--- config.mk ---
export PLATFORM = asap7
export DESIGN_NAME = mc_sequencer
export DESIGN_NICKNAME = d
export VERILOG_FILES = /design/src/rtl/cpu_pkg.sv /design/src/rtl/mc_op_classifier.sv /design/src/rtl/mc_sequencer.sv
export SDC_FILE = /design/constraint.sdc
export NUM_CORES = 1
export LEC_CHECK = 0
export BUFFER_PORTS_ARGS = -buffer_cell BUFx2_ASAP7_75t_R
export CORE_UTILIZATION = 32
export CORNER = TC
export DETAILED_ROUTE_END_ITERATION = 6
export SKIP_CTS_REPAIR_TIMING = 1
export SYNTH_ARGS = -nofsm -noshare
export SYNTH_HDL_FRONTEND = slang
export SYNTH_SLANG_ARGS = --single-unit
--- constraint.sdc ---
# times in ps, capacitances in fF
create_clock -name clk -period 304 [get_ports clk]
set_input_delay 60.8 -clock clk [delete_from_list [all_inputs] [get_ports clk]]
set_output_delay 60.8 -clock clk [all_outputs]
set_load 0.5 [all_outputs]
--- src/rtl/cpu_pkg.sv ---
// ---------------------------------------------------------------------------
// cpu_pkg
// Shared definitions for the multi-cycle control path: opcode/funct
// constants, sequencer state encoding, instruction classes and pc_src
// encodings. Imported by mc_op_classifier, mc_sequencer and the
// combinational control decoder.
// ---------------------------------------------------------------------------
package cpu_pkg;

   // Primary opcodes (IR[31:26])
   localparam logic [5:0] OP_RTYPE = 6'b000000;
   localparam logic [5:0] OP_ADDI  = 6'b001000;
   localparam logic [5:0] OP_ANDI  = 6'b001100;
   localparam logic [5:0] OP_BEQ   = 6'b000100;
   localparam logic [5:0] OP_BNE   = 6'b000101;
   localparam logic [5:0] OP_LW    = 6'b110000;
   localparam logic [5:0] OP_SW    = 6'b101011;
   localparam logic [5:0] OP_J     = 6'b000010;
   localparam logic [5:0] OP_NOP   = 6'b111111;
   localparam logic [5:0] OP_STALL = 6'b000110;

   // R-type function codes (IR[5:0])
   localparam logic [5:0] FN_ADD = 6'b100000;
   localparam logic [5:0] FN_SUB = 6'b100010;
   localparam logic [5:0] FN_NOR = 6'b100111;
   localparam logic [5:0] FN_AND = 6'b100100;
   localparam logic [5:0] FN_SLL = 6'b000000;
   localparam logic [5:0] FN_SRL = 6'b000010;
   localparam logic [5:0] FN_JR  = 6'b001000;

   typedef enum logic [2:0] {
      ST_FETCH,
      ST_DECODE,
      ST_EXEC,
      ST_MEM,
      ST_WB,
      ST_STALL,
      ST_HALT
   } state_t;

   // Illegal instructions are folded into CLS_NOP; the separate illegal
   // flag from the classifier carries the distinction.
   typedef enum logic [3:0] {
      CLS_ALU_R,
      CLS_ALU_I,
      CLS_BEQ,
      CLS_BNE,
      CLS_LW,
      CLS_SW,
      CLS_J,
      CLS_JR,
      CLS_NOP,
      CLS_STALL
   } iclass_t;

   typedef enum logic [1:0] {
      PC_SRC_SEQ    = 2'b00,  // PC + 4
      PC_SRC_BRANCH = 2'b01,  // branch target
      PC_SRC_JUMP   = 2'b10,  // jump target
      PC_SRC_REG    = 2'b11   // register (jr)
   } pc_src_t;

   // Classes that need an ALU cycle after DECODE.
   function automatic logic needs_exec(input iclass_t c);
      return (c == CLS_ALU_R) || (c == CLS_ALU_I) || (c == CLS_BEQ) ||
             (c == CLS_BNE)   || (c == CLS_LW)    || (c == CLS_SW);
   endfunction

endpackage

--- src/rtl/mc_op_classifier.sv ---
// ---------------------------------------------------------------------------
// mc_op_classifier
// Combinational opcode/funct classifier.
//   opcode  in  6  IR[31:26]
//   funct   in  6  IR[5:0]
//   iclass  out    instruction class (illegal encodings report CLS_NOP)
//   illegal out 1  unsupported opcode or R-type funct
// ---------------------------------------------------------------------------
module mc_op_classifier
   import cpu_pkg::*;
(
   input  logic [5:0] opcode,
   input  logic [5:0] funct,
   output iclass_t    iclass,
   output logic       illegal
);

   always_comb begin
      iclass  = CLS_NOP;
      illegal = 1'b0;
      case (opcode)
         OP_RTYPE: begin
            case (funct)
               FN_ADD, FN_SUB, FN_NOR, FN_AND, FN_SLL, FN_SRL: iclass = CLS_ALU_R;
               FN_JR:   iclass  = CLS_JR;
               default: illegal = 1'b1;
            endcase
         end
         OP_ADDI, OP_ANDI: iclass = CLS_ALU_I;
         OP_BEQ:           iclass = CLS_BEQ;
         OP_BNE:           iclass = CLS_BNE;
         OP_LW:            iclass = CLS_LW;
         OP_SW:            iclass = CLS_SW;
         OP_J:             iclass = CLS_J;
         OP_NOP:           iclass = CLS_NOP;
         OP_STALL:         iclass = CLS_STALL;
         default:          illegal = 1'b1;  // includes jal
      endcase
   end

endmodule

--- src/rtl/mc_sequencer.sv ---
// ---------------------------------------------------------------------------
// mc_sequencer
// Multi-cycle phase sequencer (FETCH/DECODE/EXEC/MEM/WB plus STALL/HALT)
// for the single-ported datapath. Issues per-cycle strobes, handshakes with
// instruction/data memory, counts retired instructions and keeps sticky
// illegal-opcode and bus-timeout flags.
//   clk, rst        clock, synchronous active-high reset
//   opcode, funct   instruction fields, valid from DECODE onward
//   zero            ALU zero flag, used in EXEC for branches
//   mem_ready       ack for the outstanding imem_req / dmem_req
//   stall_req       external hold, honoured in FETCH only
//   imem_req, dmem_req, dmem_we           memory handshake
//   ir_write, pc_write, pc_src            IR/PC update strobes
//   aluout_write, rf_write                datapath latch strobes
//   halted, illegal_op, bus_error         status
//   instr_count     retired-instruction counter (wraps)
// ---------------------------------------------------------------------------
module mc_sequencer
   import cpu_pkg::*;
#(
   parameter int CNT_W        = 16,
   parameter int STALL_CYCLES = 4,
   parameter int MEM_TIMEOUT  = 15
)(
   input  logic             clk,
   input  logic             rst,
   input  logic [5:0]       opcode,
   input  logic [5:0]       funct,
   input  logic             zero,
   input  logic             mem_ready,
   input  logic             stall_req,
   output logic             imem_req,
   output logic             dmem_req,
   output logic             dmem_we,
   output logic             ir_write,
   output logic             pc_write,
   output logic [1:0]       pc_src,
   output logic             aluout_write,
   output logic             rf_write,
   output logic             halted,
   output logic             illegal_op,
   output logic             bus_error,
   output logic [CNT_W-1:0] instr_count
);

   localparam int WAIT_W  = $clog2(MEM_TIMEOUT + 1);
   localparam int STALL_W = $clog2(STALL_CYCLES + 1);
   // Last count value at which a missing ack still leaves room to wait;
   // a miss here is the MEM_TIMEOUT-th unanswered cycle.
   localparam logic [WAIT_W-1:0]  WAIT_LAST  = WAIT_W'(MEM_TIMEOUT - 1);
   localparam logic [STALL_W-1:0] STALL_LAST = STALL_W'(STALL_CYCLES - 1);

   state_t             state_reg, state_next;
   iclass_t            cls_reg, cls_next;
   logic [WAIT_W-1:0]  wait_cnt_reg, wait_cnt_next;
   logic [STALL_W-1:0] stall_cnt_reg, stall_cnt_next;
   logic [CNT_W-1:0]   count_reg, count_next;
   logic               illegal_reg, illegal_next;
   logic               bus_error_reg, bus_error_next;

   iclass_t dec_class;
   logic    dec_illegal;

   // Raw strobes before reset gating
   logic    imem_req_c, dmem_req_c, dmem_we_c, ir_write_c, pc_write_c;
   logic    aluout_write_c, rf_write_c, retire;
   pc_src_t pc_src_c;

   mc_op_classifier u_classifier (
      .opcode  (opcode),
      .funct   (funct),
      .iclass  (dec_class),
      .illegal (dec_illegal)
   );

   always_ff @(posedge clk) begin
      if (rst) begin
         state_reg     <= ST_FETCH;
         cls_reg       <= CLS_NOP;
         wait_cnt_reg  <= '0;
         stall_cnt_reg <= '0;
         count_reg     <= '0;
         illegal_reg   <= 1'b0;
         bus_error_reg <= 1'b0;
      end else begin
         state_reg     <= state_next;
         cls_reg       <= cls_next;
         wait_cnt_reg  <= wait_cnt_next;
         stall_cnt_reg <= stall_cnt_next;
         count_reg     <= count_next;
         illegal_reg   <= illegal_next;
         bus_error_reg <= bus_error_next;
      end
   end

   always_comb begin
      state_next     = state_reg;
      cls_next       = cls_reg;
      wait_cnt_next  = wait_cnt_reg;
      stall_cnt_next = stall_cnt_reg;
      illegal_next   = illegal_reg;
      bus_error_next = bus_error_reg;
      imem_req_c     = 1'b0;
      dmem_req_c     = 1'b0;
      dmem_we_c      = 1'b0;
      ir_write_c     = 1'b0;
      pc_write_c     = 1'b0;
      pc_src_c       = PC_SRC_SEQ;
      aluout_write_c = 1'b0;
      rf_write_c     = 1'b0;

      case (state_reg)
         ST_FETCH: begin
            // While held, no request is outstanding and the wait count holds.
            if (!stall_req) begin
               imem_req_c = 1'b1;
               if (mem_ready) begin
                  ir_write_c = 1'b1;
                  pc_write_c = 1'b1;
                  state_next = ST_DECODE;
               end
            end
         end

         ST_DECODE: begin
            cls_next = dec_class;
            if (dec_illegal) illegal_next = 1'b1;
            case (dec_class)
               CLS_J: begin
                  pc_write_c = 1'b1;
                  pc_src_c   = PC_SRC_JUMP;
                  state_next = ST_FETCH;
               end
               CLS_JR: begin
                  pc_write_c = 1'b1;
                  pc_src_c   = PC_SRC_REG;
                  state_next = ST_FETCH;
               end
               CLS_STALL: begin
                  stall_cnt_next = '0;
                  state_next     = ST_STALL;
               end
               default: begin
                  state_next = needs_exec(dec_class) ? ST_EXEC : ST_FETCH;
               end
            endcase
         end

         ST_EXEC: begin
            aluout_write_c = 1'b1;
            case (cls_reg)
               CLS_BEQ, CLS_BNE: begin
                  if ((cls_reg == CLS_BEQ) == zero) begin
                     pc_write_c = 1'b1;
                     pc_src_c   = PC_SRC_BRANCH;
                  end
                  state_next = ST_FETCH;
               end
               CLS_LW, CLS_SW: state_next = ST_MEM;
               default:        state_next = ST_WB;
            endcase
         end

         ST_MEM: begin
            dmem_req_c = 1'b1;
            dmem_we_c  = (cls_reg == CLS_SW);
            if (mem_ready) state_next = (cls_reg == CLS_SW) ? ST_FETCH : ST_WB;
         end

         ST_WB: begin
            rf_write_c = 1'b1;
            state_next = ST_FETCH;
         end

         ST_STALL: begin
            if (stall_cnt_reg == STALL_LAST) state_next = ST_FETCH;
            else stall_cnt_next = stall_cnt_reg + STALL_W'(1);
         end

         ST_HALT: ;

         default: state_next = ST_FETCH;
      endcase

      // Shared timeout for whichever request is outstanding. An ack on the
      // limiting cycle wins over the timeout.
      if (imem_req_c || dmem_req_c) begin
         if (mem_ready) begin
            wait_cnt_next = '0;
         end else if (wait_cnt_reg == WAIT_LAST) begin
            wait_cnt_next  = '0;
            bus_error_next = 1'b1;
            state_next     = ST_HALT;
         end else begin
            wait_cnt_next = wait_cnt_reg + WAIT_W'(1);
         end
      end
   end

   // An instruction retires whenever control returns to FETCH from any
   // phase after fetch; HALT never returns and FETCH->FETCH is a wait.
   assign retire = (state_next == ST_FETCH) &&
                   (state_reg != ST_FETCH) && (state_reg != ST_HALT);
   assign count_next = count_reg + {{(CNT_W-1){1'b0}}, retire};

   // Strobes are forced low during reset so nothing fires in the reset cycle.
   assign imem_req     = imem_req_c     & ~rst;
   assign dmem_req     = dmem_req_c     & ~rst;
   assign dmem_we      = dmem_we_c      & ~rst;
   assign ir_write     = ir_write_c     & ~rst;
   assign pc_write     = pc_write_c     & ~rst;
   assign aluout_write = aluout_write_c & ~rst;
   assign rf_write     = rf_write_c     & ~rst;
   assign pc_src       = rst ? 2'b00 : pc_src_c;

   assign halted      = (state_reg == ST_HALT);
   assign illegal_op  = illegal_reg;
   assign bus_error   = bus_error_reg;
   assign instr_count = count_reg;

endmodule

# [After elaboration in Yosys (flattened, before gate mapping)]
# Cells that the tools add are included.
# Widths: inputs -> output; s select.
[op_classes] add_sub_neg=3 n_eq_ne=39 n_reduce_logical=25 bitwise_logic=9 n_mux=39
[op_table] cell="$eq 6x6->1 const B" n=7
[op_table] cell="$pmux 4 s8" n=1
[op_table] cell="$mux 3" n=10
[op_table] cell="$eq 4x3->1 const B" n=6
[op_table] cell="$eq 6x3->1 const B" n=3
[op_table] cell="$eq 6x4->1 const B" n=3
[op_table] cell="$pmux 3 s2" n=3
[op_table] cell="$pmux 3 s6" n=1
[op_table] cell="$add 16x1->16" n=1
[op_table] cell="$eq 4x2->1 const B" n=4
[op_table] cell="$mux 1" n=15
[op_table] cell="$eq 6x2->1 const B" n=2
[op_table] cell="$logic_not 6->1" n=2
[op_table] cell="$eq 3x2->1 const B" n=3
[op_table] cell="$eq 3x3->1 const B" n=3
[op_table] cell="$reduce_or 9->1" n=1
[op_table] cell="$eq 4x4->1 const B" n=2
[op_table] cell="$mux 4" n=2
[op_table] cell="$pmux 2 s2" n=2
[op_table] cell="$pmux 4 s2" n=1
[op_table] cell="$reduce_or 2->1" n=4
[op_table] cell="$and 1x1->1" n=7
[op_table] cell="$reduce_or 7->1" n=1
[op_table] cell="$logic_not 3->1" n=2
[op_table] cell="other kinds (19)" n=29
[totals] word_cells=122 input_bits=17 register_bits=32

# [Longest topological paths before layout]
# Gate-level depths: netlist (run 1).
[logic_depth] ltp_word=20 ltp_mapped=9

# [Cells and area by module]
# A second synthesis (run 1) with hierarchy kept.
[hier_totals] hier_cells=269 area_unflattened_um2=31.609
[modules_own_cells] module="mc_sequencer" cells_each=213 area_per_inst_um2=26.084 n_inst=1
[modules_own_cells] module="mc_op_classifier" cells_each=56 area_per_inst_um2=5.526 n_inst=1

# [Worst setup path after synthesis (run 1)]
# OpenSTA, ideal clock, no wires.
[synth_path] path_kind="in2reg" start="input opcode[4]" end="register count_reg[14], in the netlist instr_count[14]" setup_time_ps=17.4 arrival_time_ps=322.5 slack_ps=-36.0 stages=9 required_ps=286.6 n_path_buf=2 path_cell_list="OR2x2 > BUFx6f > OR5x1 > NAND2x1 > AOI221x1 > AOI211x1 > BUFx6f > AND3x1 > OA21x2"
[synth_via] elab_chain_cells=19
[synth_lines] item="from (decl)" line_no="mc_sequencer.sv:27" rtl="input logic [5:0] opcode,"
[synth_lines] item="$eq 6x4->1" line_no="mc_op_classifier.sv:21" rtl="case (opcode)"
[synth_lines] item="$reduce_or 2->1"
[synth_lines] item="$pmux 4 s8 (*)" line_no="mc_op_classifier.sv:21"
[synth_lines] item="$eq 4x1->1 or $logic_not 4->1 (tied branches)" line_no="cpu_pkg.sv:65" rtl="return (c == CLS_ALU_R) || (c == CLS_ALU_I) || (c == CLS_BEQ) ||"
[synth_lines] item="$logic_or 1x1->1 (3 in a row)" line_no="cpu_pkg.sv:65"
[synth_lines] item="$logic_or 1x1->1 (2 in a row)" line_no="cpu_pkg.sv:66" rtl="(c == CLS_BNE) || (c == CLS_LW) || (c == CLS_SW);"
[synth_lines] item="$mux 2" line_no="mc_sequencer.sv:144" rtl="state_next = needs_exec(dec_class) ? ST_EXEC : ST_FETCH;"
[synth_lines] item="$pmux 3 s2 (*)" line_no="mc_sequencer.sv:128" rtl="case (dec_class)"
[synth_lines] item="$pmux 3 s6 (*)" line_no="mc_sequencer.sv:112" rtl="case (state_reg)"
[synth_lines] item="$mux 3" line_no="mc_sequencer.sv:190" rtl="end else if (wait_cnt_reg == WAIT_LAST) begin"
[synth_lines] item="$mux 3" line_no="mc_sequencer.sv:188" rtl="if (mem_ready) begin"
[synth_lines] item="$mux 3 (*)" line_no="mc_sequencer.sv:187" rtl="if (imem_req_c || dmem_req_c) begin"
[synth_lines] item="$logic_not 3->1 (*)" line_no="mc_sequencer.sv:202" rtl="assign retire = (state_next == ST_FETCH) &&"
[synth_lines] item="$logic_and 1x1->1 (*)" line_no="mc_sequencer.sv:202"
[synth_lines] item="$logic_and 1x1->1 (*)" line_no="mc_sequencer.sv:203" rtl="(state_reg != ST_FETCH) && (state_reg != ST_HALT);"
[synth_lines] item="$add 16x1->16 (*)" line_no="mc_sequencer.sv:204" rtl="assign count_next = count_reg + {{(CNT_W-1){1'b0}}, retire};"
[synth_lines] item="to (signal assigned)" line_no="mc_sequencer.sv:90" rtl="count_reg <= count_next;"
[synth_lines] item="to (decl)" line_no="mc_sequencer.sv:57" rtl="logic [CNT_W-1:0] count_reg, count_next;"
# Every way passes the cells marked *; elsewhere a longest branch is shown, timed or not.
# A chain may end at the register's enable or synchronous reset.

# [Worst setup path in the final report (run 1)]
[layout_path] start="register state_reg[2]" end="register count_reg[15], in the netlist instr_count[15]"
[layout_via] elab_chain_cells=10
[layout_lines] item="from (decl)" line_no="mc_sequencer.sv:53" rtl="state_t state_reg, state_next;"
[layout_lines] item="from (signal assigned)" line_no="mc_sequencer.sv:86" rtl="state_reg <= state_next;"
[layout_lines] item="$mux 3" line_no="mc_sequencer.sv:117" rtl="if (mem_ready) begin"
[layout_lines] item="$mux 3" line_no="mc_sequencer.sv:115" rtl="if (!stall_req) begin"
[layout_lines] item="$pmux 3 s6" line_no="mc_sequencer.sv:112"
[layout_lines] item="$mux 3" line_no="mc_sequencer.sv:190"
[layout_lines] item="$mux 3" line_no="mc_sequencer.sv:188"
[layout_lines] item="$mux 3" line_no="mc_sequencer.sv:187"
[layout_lines] item="$logic_not 3->1" line_no="mc_sequencer.sv:202"
[layout_lines] item="$logic_and 1x1->1" line_no="mc_sequencer.sv:202"
[layout_lines] item="$logic_and 1x1->1 (*)" line_no="mc_sequencer.sv:203"
[layout_lines] item="$add 16x1->16 (*)" line_no="mc_sequencer.sv:204"
# Marks and branches as above.

==> summary.txt, run 1 <==
Status
  – Status: finished with violations
  – Failing checks: setup timing

Routing
  – Drt wl/cell: 1.60 µm
  – Remaining DRCs: 0
  – M4 wire length: 55 µm
  – DRT Pass-1 Iters: 3
  – ANT nets after route: 0
  – Via-to-Cell Ratio: 6.27
  – M3 Wirelength: 340 µm
  – Vias post-DR: 2,803
  – M2 WL: 291 µm
  – Routed wire length: 717 µm
  – Initial drt markers: 40

Timing
  – Max-slew violation count: 0
  – Unrepaired setup endpoints after global routing: true
  – Peak Freq: 2860 MHz
  – Max-slew headroom: 0.790
  – Final worst slack: -45.6 ps
  – Final setup viols: 22
  – Clock skew: 5.34 ps
  – Final Cycle Share: 1.15
  – Min cycle time layout: 350 ps
  – Final hold vios: 0
  – Worst-margin pin slew: 67.3 ps

GRT
  – GRT Util Overall: 0.0593
  – Largest net degree at the start of global routing: 25
  – First-pass GRT wire length: 1100 µm
  – Vias in the first global route: 2,533
  – Overflow after GRT: 0

Place
  – Placed Cells: 419
  – DP HPWL: 546 µm
  – Placed cell areas: 40.3 µm²
  – GPL Wtd Cong: 0.585
  – Port buffer count: 44

Floorplan
  – Row cnt: 36
  – Die Ht: 11.9 µm
  – Area of the die: 142 µm²
  – Core area: 96.1 µm²
  – Initial Util: 0.327
  – Boundary Pins: 45
  – Die Width: 11.9 µm

Synth
  – Mapped Area: 31.4 µm²
  – Syn_area_per_cell: 0.120 µm²
  – Synthesized Nets: 280
  – Register area share after synthesis: 0.297
  – Synth cell types: 37
  – Synth warn: 1
  – Synthesized flop and latch total: 32
  – Synthesized instance count: 263

Layout
  – Max FFs per register: 16
  – Area growth syn-to-layout: 42.2%
  – N_diodes: 0
  – Share of layout cells above drive strength 1: 0.512
  – Utilization after layout: 0.465
  – Layout Cells excl Fill: 447
  – Final nets: 392
  – Final instance area: 44.7 µm²

Clock network
  – Maximum clock path buffer count: 2
  – Clock Root Buffer: BUFx2
  – Clock sinks: 32
  – Clk Latency, worst-skew pair: 51 ps
  – CTS tree: done
  – Inserted Clock Buffers: 5
  – H-tree levels: 2
  – Worst-path clk slew: 31 ps

Setup path
  – CP startpoint kind: register
  – Critical Path AT: 389 ps
  – Setup crit end kind: register
  – Critical setup path kind: reg -> reg
  – Crit path required time: 344 ps
  – Crit path max fanout: 6

Run
  – Max cap viols: 0

Hold path
  – Hold Path Class: in -> reg

Pwr
  – Total power per unit cell area: 5520 nW/µm²
  – Peak supply drop: 1900 µV
  – Leakage: 49.6 nW
==> synthesized netlist by cell type (all sizes together) <==
| master | count | area, µm² |
|---|---|---|
| OAI22 | 1 | 0.146 |
| INV | 42 | 1.84 |
| DFFHQN | 32 | 9.33 |
| OA211 | 4 | 0.467 |
| OR4 | 14 | 1.50 |
| AO32 | 3 | 0.350 |
| AOI211 | 7 | 1.22 |
| OA21 | 13 | 1.33 |
| AND5 | 6 | 0.700 |
| OR3 | 16 | 1.40 |
| OAI21 | 3 | 0.350 |
| BUF | 12 | 1.27 |
| XOR2 | 2 | 0.321 |
| AOI221 | 1 | 0.204 |
| NOR3 | 1 | 0.160 |
| AO221 | 2 | 0.292 |
| OR5 | 3 | 0.350 |
| OR2 | 6 | 0.525 |
| AND2 | 15 | 1.31 |
| OA31 | 2 | 0.437 |
| AND3 | 20 | 1.79 |
| AO211 | 2 | 0.467 |
| AO22 | 2 | 0.262 |
| AO31 | 2 | 0.467 |
| AO21 | 15 | 1.33 |
| NAND2 | 11 | 0.962 |
| NOR2 | 13 | 1.14 |
| XNOR2 | 2 | 0.321 |
| AND4 | 8 | 0.846 |
| AOI21 | 3 | 0.350 |
==> worst max-delay path, cell delays in order (launching register included) <==
cell      delay (ps)
DFFHQNx1          63
BUFx6f            26
BUFx12f           18
BUFx6f            17
AND2x4            18
AO32x1            35
OR4x2             54
AOI211x1          27
BUFx6f            28
AO31x2            22
AND3x2            27
==> cells in the final DEF, fill, tap and decap left out, types with 2 or more instances in the layout <==
| master | n |
|---|---|
| AOI21x1 | 3 |
| XNOR2x2 | 2 |
| AO32x1 | 3 |
| BUFx2 | 43 |
| OAI21x1 | 3 |
| OA211x2 | 4 |
| OA21x2 | 13 |
| NAND2x1 | 10 |
| AOI211x1 | 7 |
| AND4x1 | 6 |
| AO21x1 | 14 |
| BUFx6f | 11 |
| AND5x1 | 5 |
| INVx1 | 40 |
| NOR2x1 | 12 |
| OR3x1 | 16 |
| OR4x2 | 5 |
| DFFHQNx1 | 32 |
| AND4x2 | 2 |
| BUFx3 | 66 |
| AND3x2 | 2 |
| OR4x1 | 9 |
| AO31x2 | 2 |
| AND3x1 | 14 |
| AO221x1 | 2 |
| AND3x4 | 4 |
| OR5x1 | 3 |
| BUFx12f | 2 |
| AO211x2 | 3 |
| XOR2x2 | 2 |
| AND2x2 | 14 |
| OA31x2 | 2 |
| OR2x2 | 5 |
==> metal layers <==
metal | global-route usage | part of all wire | up-vias
M7 | 0 | 0 | -
M1 | - | - | 1160
M5 | 0.0219 | 0.040 | 0
M6 | 0 | 0 | 0
M3 | 0.115 | 0.47 | 151
M4 | 0.0176 | 0.077 | 28
M2 | 0.135 | 0.41 | 1464
==> area by class of cell <==
class                           instances  area [µm²]
Fill cell                             478        51.4
Multi-Input combinational cell        178        20.1
Timing Repair Buffer                  116        10.6
Sequential cell                        32        9.33
Tap cell                               72        2.10
Inverter                               42        1.88
Clock buffer                            7       0.642
==> report_power, final <==
part	internal [mW]	switching [mW]	total [mW]
clock network	0.0337	0.0410	0.0747
registers	0.126	0.00176	0.128
logic	0.0240	0.0201	0.0441
==> cells by family after synthesis <==
| logic type | Yosys count | synth area share |
|---|---|---|
| AND/OR/NAND/NOR | 113 | 0.340 |
| AO/OA/AOI/OAI | 60 | 0.244 |
| buffers and inverters | 54 | 0.0988 |
| flip-flops | 32 | 0.297 |
| XOR/XNOR | 4 | 0.0204 |
==> path summary, 6_finish.rpt <==
kind	from	end	slack [ps]	cells after the start
hold / removal	rst	instr_count[13]	52	3
setup reg to reg	state_reg[2]	instr_count[15]	-46	10
setup / recovery	state_reg[2]	instr_count[15]	-46	10
hold reg to reg	stall_cnt_reg[2]	stall_cnt_reg[2]	59	2
==> per-stage QoR <==
step	setup slack [ps]	power (mW)	hold WS, ps	TNS (ps)
global placement	-30.6	0.174	59.5	-400
floorplan	-29.8	0.158	57.9	-292
detailed placement	-34.1	0.174	60.0	-453
CTS	-63.9	0.244	50.8	-385
finish	-45.6	0.247	51.7	-718
global route	-55.2	0.253	52.5	-924
Note: power is estimated with default switching activity, not from simulation.
==> run 2: changes to the inputs <==
Settings changed: PLACE_DENSITY set to 0.64, SKIP_LAST_GASP set to 1.
==> run 2 against run 1 <==
  * Non-clock buffer count down 12
  * Critical path depth decreased by 2
  * Combinational power fell by 5.2%
  * Cell count fell by 2.9%
  * Worst hold slack improved by 2.4 ps
  * Clock power fell by 0.9%
  * First-iteration DRC count is 63% higher
  * Final area is 6.7% lower
  * Sequential power barely moved
  * Highest routed layer unchanged
  * Utilization down 3.1 points
  * The flow still finishes with violations (setup timing)
  * Critical path type unchanged
  * Clock skew decreased by 1.4 ps
==> summary.txt, run 2 (same netlist as run 1, synthesis figures left out) <==
Timing
  – Unrepaired setup endpoints after global routing: true (unchanged)
  – Clock skew: 3.93 ps (was 5.34 ps)
  – Final hold vios: 0 (unchanged)
  – Final worst slack: -39.1 ps (was -45.6 ps)
  – Worst-margin pin slew: 56.9 ps (was 67.3 ps)
  – Peak Freq: 2910 MHz (was 2860 MHz)
  – Final setup viols: 20 (was 22)
  – Final Cycle Share: 1.13 (was 1.15)
  – Max-slew headroom: 0.822 (was 0.790)
  – Min cycle time layout: 343 ps (was 350 ps)
  – Max-slew violation count: 0 (unchanged)

Layout
  – Max FFs per register: 16 (unchanged)
  – Final nets: 379 (was 392)
  – Leading cell type in the layout, fill and taps excluded: BUFx3 (unchanged)
  – Final instance area: 41.7 µm² (was 44.7 µm²)
  – N_diodes: 0 (unchanged)
  – Area growth syn-to-layout: 32.7% (was 42.2%)
  – Most frequent cells in the layout: BUFx3 (59), BUFx2 (46), INVx1 (41) (was BUFx3 (66), BUFx2 (43), INVx1 (40))
  – Utilization after layout: 0.434 (was 0.465)
  – Share of layout cells above drive strength 1: 0.472 (was 0.512)

Routing
  – ANT nets after route: 0 (unchanged)
  – Initial drt markers: 65 (was 40)
  – Remaining DRCs: 0 (unchanged)
  – Via-to-Cell Ratio: 6.26 (was 6.27)
  – Vias post-DR: 2,715 (was 2,803)
  – Drt wl/cell: 1.57 µm (was 1.60 µm)
  – DRT Pass-1 Iters: 4 (was 3)
  – Routed wire length: 680 µm (was 717 µm)

Setup path
  – Setup crit end kind: register (unchanged)
  – Buf/Inv on CP: 1 (was 4)
  – Slowest CP cell: DFFHQNx1 (unchanged)
  – Top delay family on crit path: simple AND/OR/NAND/NOR gates (unchanged)
  – Crit path required time: 344 ps (about the same)
  – CP startpoint kind: register (unchanged)
  – Worst-path cell chain: NOR2x1, AND2x2, AO221x1, OR4x2, AOI211x1, BUFx6f, AND5x1, AO21x2 (was BUFx6f, BUFx12f, BUFx6f, AND2x4, AO32x1, OR4x2, AOI211x1, BUFx6f, AO31x2, AND3x2)
  – Largest stage delay, worst path: 73 ps (was 63 ps)
  – Critical Path AT: 383 ps (was 389 ps)
  – Crit path max fanout: 6 (unchanged)
  – Critical setup path kind: reg -> reg (unchanged)

Clock network
  – Clock sinks: 32 (unchanged)
  – Worst-path clk slew: 30 ps (was 31 ps)
  – Clock Root Buffer: BUFx2 (unchanged)
  – Inserted Clock Buffers: 5 (unchanged)
  – H-tree levels: 2 (unchanged)
  – Maximum clock path buffer count: 2 (unchanged)
  – CTS tree: done (unchanged)
  – Clk Latency, worst-skew pair: 50 ps (was 51 ps)

GRT
  – Largest net degree at the start of global routing: 25 (unchanged)
  – GRT Util Overall: 0.0588 (was 0.0593)
  – Overflow after GRT: 0 (unchanged)
  – First-pass GRT wire length: 1100 µm (about the same)
  – Vias in the first global route: 2,599 (was 2,533)

Floorplan
  – Row cnt: 36 (unchanged)
  – Area of the die: 142 µm² (unchanged)
  – Core area: 96.1 µm² (unchanged)
  – Die Ht: 11.9 µm (unchanged)
  – Boundary Pins: 45 (unchanged)
  – Initial Util: 0.327 (unchanged)
  – Die Width: 11.9 µm (unchanged)

Place
  – Port buffer count: 44 (unchanged)
  – Place WS: -33.4 ps (was -34.1 ps)
  – DP HPWL: 532 µm (was 546 µm)
  – GPL Wtd Cong: 0.562 (was 0.585)
  – Placed cell areas: 40.0 µm² (was 40.3 µm²)

Pwr
  – Total power per unit cell area: 5850 nW/µm² (was 5520 nW/µm²)
  – Sw power: 61.4 µW (was 62.8 µW)
  – Part of the power in the clock network: 0.303 (about the same)
  – Sw Ratio: 0.252 (was 0.255)
  – Leakage: 43.0 nW (was 49.6 nW)
  – Peak supply drop: 1740 µV (was 1900 µV)
  – Comb power frac: 0.172 (was 0.179)
  – Int Pwr: 182 µW (was 184 µW)
  – Flop pwr share: 0.525 (was 0.519)

Hold path
  – Hold Path Class: in -> reg (unchanged)

Status
  – Status: finished with violations (unchanged)
  – Failing checks: setup timing (unchanged)

Run
  – Max cap viols: 0 (unchanged)
run 2: power by group through the flow:
stage | clock network (mW) | registers (mW) | logic [mW]
3_3_place_gp | 0 | 0.134 | 0.0400
5_1_grt | 0.0790 | 0.128 | 0.0438
6_report | 0.0740 | 0.128 | 0.0418
4_1_cts | 0.0756 | 0.128 | 0.0403
3_5_place_dp | 0 | 0.134 | 0.0403
2_1_floorplan | 0 | 0.134 | 0.0240
run 2: final timing paths:
| path | slack, ps | end | cells past startpoint | start |
|---|---|---|---|---|
| setup / recovery | -39 | instr_count[4] | 8 | state_reg[1] |
| hold / removal | 54 | cls_reg[2] | 3 | rst |
| setup reg to reg | -39 | instr_count[4] | 8 | state_reg[1] |
| hold reg to reg | 60 | stall_cnt_reg[2] | 2 | stall_cnt_reg[2] |
run 2: cell type report:
type | count | area, µm²
inverter | 42 | 1.85
timing repair buffer | 104 | 8.78
fill | 521 | 54.4
multi-input combinational | 177 | 19.0
sequential | 32 | 9.33
tap | 72 | 2.10
clock buffer | 7 | 0.642
run 2: worst min-delay path, stage by stage:
cell and delay (ps):
BUFx2 15, BUFx3 27, AOI211x1 15
run 2: per-stage QoR:
step	hold WS (ps)	total power [mW]	setup TNS, ps	std cells
floorplan	57.9	0.158	-292	263
global placement	59.3	0.174	-349	416
detailed placement	60.9	0.174	-411	416
CTS	51.6	0.244	-359	423
global route	52.3	0.251	-684	434
finish	54.1	0.244	-480	434
run 2: routing by layer:
layer  vias up  global-route usage  wire [µm]
M7           -                   0          0
M1        1131                   -          -
M5           0              0.0189         24
M2        1442               0.132        288
M6           0                   0          0
M3         115               0.118        327
M4          27              0.0171         39
==> run 3: changes to the inputs <==
Settings changed: SETUP_SLACK_MARGIN set to 20.0.
==> run 3 against run 2 <==
  * Combinational power is 6.0% higher
  * The run still ends with setup timing unresolved
  * Global-route usage grew 0.11 points
  * Worst setup slack lost 4.3 ps
  * Die area stayed put
  * Critical endpoint unchanged
==> summary.txt, run 3 (same netlist as run 1, synthesis figures left out) <==
Timing
  – Worst-margin pin slew: 57.6 ps (was 56.9 ps)
  – Min cycle time layout: 347 ps (was 343 ps)
  – Max-slew headroom: 0.820 (was 0.822)
  – Peak Freq: 2880 MHz (was 2910 MHz)
  – Final setup viols: 23 (was 20)
  – Clock skew: 4.44 ps (was 3.93 ps)
  – Max-slew violation count: 0 (unchanged)
  – Unrepaired setup endpoints after global routing: true (unchanged)
  – TNS Setup: -639 ps (was -480 ps)
  – Final worst slack: -43.5 ps (was -39.1 ps)
  – Worst hold-check slack: 49.7 ps (was 54.1 ps)
  – Final Cycle Share: 1.14 (was 1.13)
  – Final hold vios: 0 (unchanged)

Clock network
  – Maximum clock path buffer count: 2 (unchanged)
  – H-tree levels: 2 (unchanged)
  – Clock sinks: 32 (unchanged)
  – Worst-path clk slew: 34 ps (was 30 ps)
  – Clock Root Buffer: BUFx2 (unchanged)
  – Clk Latency, worst-skew pair: 53 ps (was 50 ps)
  – Inserted Clock Buffers: 5 (unchanged)
  – CTS tree: done (unchanged)

Setup path
  – Top delay family on crit path: simple AND/OR/NAND/NOR gates (unchanged)
  – Slowest CP cell: DFFHQNx1 (unchanged)
  – Largest stage delay, worst path: 70 ps (was 73 ps)
  – Setup crit end kind: register (unchanged)
  – Worst Setup SP: state_reg[1] (unchanged)
  – Critical Path AT: 389 ps (was 383 ps)
  – Crit path required time: 346 ps (was 344 ps)
  – CP startpoint kind: register (unchanged)
  – Critical setup path kind: reg -> reg (unchanged)
  – RR Startpoint: state_reg[1] (unchanged)
  – Crit path max fanout: 12 (was 6)
  – Buf/Inv on CP: 3 (was 1)
  – Worst-path cell chain: BUFx3, BUFx6f, XNOR2x2, AO22x2, OR4x2, AOI211x1, BUFx6f, AND5x1, AO21x2 (was NOR2x1, AND2x2, AO221x1, OR4x2, AOI211x1, BUFx6f, AND5x1, AO21x2)
  – CP most frequent cell: BUFx6f

GRT
  – Vias in the first global route: 2,573 (was 2,599)
  – Overflow after GRT: 0 (unchanged)
  – GRT Util Overall: 0.0599 (was 0.0588)
  – Largest net degree at the start of global routing: 25 (unchanged)
  – First-pass GRT wire length: 1110 µm (was 1100 µm)

Routing
  – Via-to-Cell Ratio: 6.33 (was 6.26)
  – M3 Wirelength: 340 µm (was 327 µm)
  – Initial drt markers: 44 (was 65)
  – M2 WL: 294 µm (was 288 µm)
  – Routed wire length: 717 µm (was 680 µm)
  – M4 wire length: 56 µm (was 39 µm)
  – DRT Pass-1 Iters: 4 (unchanged)
  – Vias post-DR: 2,804 (was 2,715)
  – Drt wl/cell: 1.62 µm (was 1.57 µm)
  – ANT nets after route: 0 (unchanged)
  – Remaining DRCs: 0 (unchanged)

Layout
  – Layout Cells excl Fill: 443 (was 434)
  – N_diodes: 0 (unchanged)
  – Fillers: 507 (was 521)
  – Most frequent cells in the layout: BUFx3 (62), BUFx2 (46), INVx1 (39) (was BUFx3 (59), BUFx2 (46), INVx1 (41))
  – Final instance area: 43.6 µm² (was 41.7 µm²)
  – Register area: 9.33 µm² (unchanged)
  – Max FFs per register: 16 (unchanged)
  – Area of the multi-input gates: 19.6 µm² (was 19.0 µm²)
  – Leading cell type in the layout, fill and taps excluded: BUFx3 (unchanged)
  – Area growth syn-to-layout: 38.7% (was 32.7%)
  – Share of layout cells above drive strength 1: 0.501 (was 0.472)
  – Utilization after layout: 0.454 (was 0.434)
  – Final nets: 387 (was 379)

Floorplan
  – Area of the die: 142 µm² (unchanged)
  – Die Width: 11.9 µm (unchanged)
  – Core area: 96.1 µm² (unchanged)
  – Initial Util: 0.327 (unchanged)
  – Die Ht: 11.9 µm (unchanged)
  – Boundary Pins: 45 (unchanged)
  – Row cnt: 36 (unchanged)

Run
  – Max cap viols: 0 (unchanged)

Pwr
  – Peak supply drop: 2510 µV (was 1740 µV)
  – Leakage: 46.6 nW (was 43.0 nW)
  – Sw Ratio: 0.244 (was 0.252)
  – Sw power: 69.0 µW (was 61.4 µW)
  – Total power per unit cell area: 6500 nW/µm² (was 5850 nW/µm²)
  – Part of the power in the clock network: 0.392 (was 0.303)
  – Comb power frac: 0.156 (was 0.172)
  – Flop pwr share: 0.451 (was 0.525)
  – Tot Pwr: 283 µW (was 244 µW)
  – Int Pwr: 214 µW (was 182 µW)

Place
  – GPL Wtd Cong: 0.567 (was 0.562)
  – DP HPWL: 557 µm (was 532 µm)
  – Port buffer count: 44 (unchanged)
  – Placed Cells: 420 (was 416)
  – Place WS: -32.5 ps (was -33.4 ps)
  – Placed cell areas: 40.3 µm² (was 40.0 µm²)

Status
  – Status: finished with violations (unchanged)
  – Failing checks: setup timing (unchanged)

Hold path
  – Hold Path Class: in -> reg (unchanged)
  – Worst Hold Launch: rst (unchanged)
-- run 3: cell count changes in the layout (fill, tap and decap cells not counted), moves of 2 or more --
| cell | change |
|---|---|
| BUFx6f | +4 |
| NAND2x2 | +2 |
| INVx1 | -2 |
| NAND2x1 | -2 |
| BUFx3 | +3 |
-- run 3: tightest hold or removal path: stages --
cell and delay [ps]:
BUFx2 15, BUFx3 28, AOI211x1 14
-- run 3: area by class of cell --
cell class | instances | share of cell area
Clock buffer | 7 | 0.0231
Clock inverter | 1 | 0.00167
Inverter | 42 | 0.0438
Multi-Input combinational cell | 178 | 0.450
Sequential cell | 32 | 0.214
Tap cell | 72 | 0.0481
Timing Repair Buffer | 111 | 0.220
-- run 3: power groups by stage --
stage / logic, mW / registers, mW / clock network, mW
after floorplan: 0.0240 / 0.134 / 0
after global placement: 0.0401 / 0.134 / 0
after detailed placement: 0.0405 / 0.134 / 0
after CTS: 0.0405 / 0.128 / 0.112
after global routing: 0.0462 / 0.128 / 0.116
final: 0.0443 / 0.128 / 0.111
-- run 3: final timing paths --
path / endpoint / slack (ps) / depth (start not counted)
worst max-delay path: instr_count[4] / -43 / 9
worst min-delay path: instr_count[13] / 50 / 3
worst max register to register: instr_count[4] / -43 / 9
worst min register to register: stall_cnt_reg[2] / 60 / 2
-- run 3: layer usage --
metal / share of wire / global-route usage / vias to the layer above
M7: 0 / 0 / -
M6: 0 / 0 / 0
M5: 0.036 / 0.0207 / 0
M4: 0.078 / 0.0197 / 33
M3: 0.47 / 0.116 / 127
M2: 0.41 / 0.135 / 1493
M1: - / - / 1151
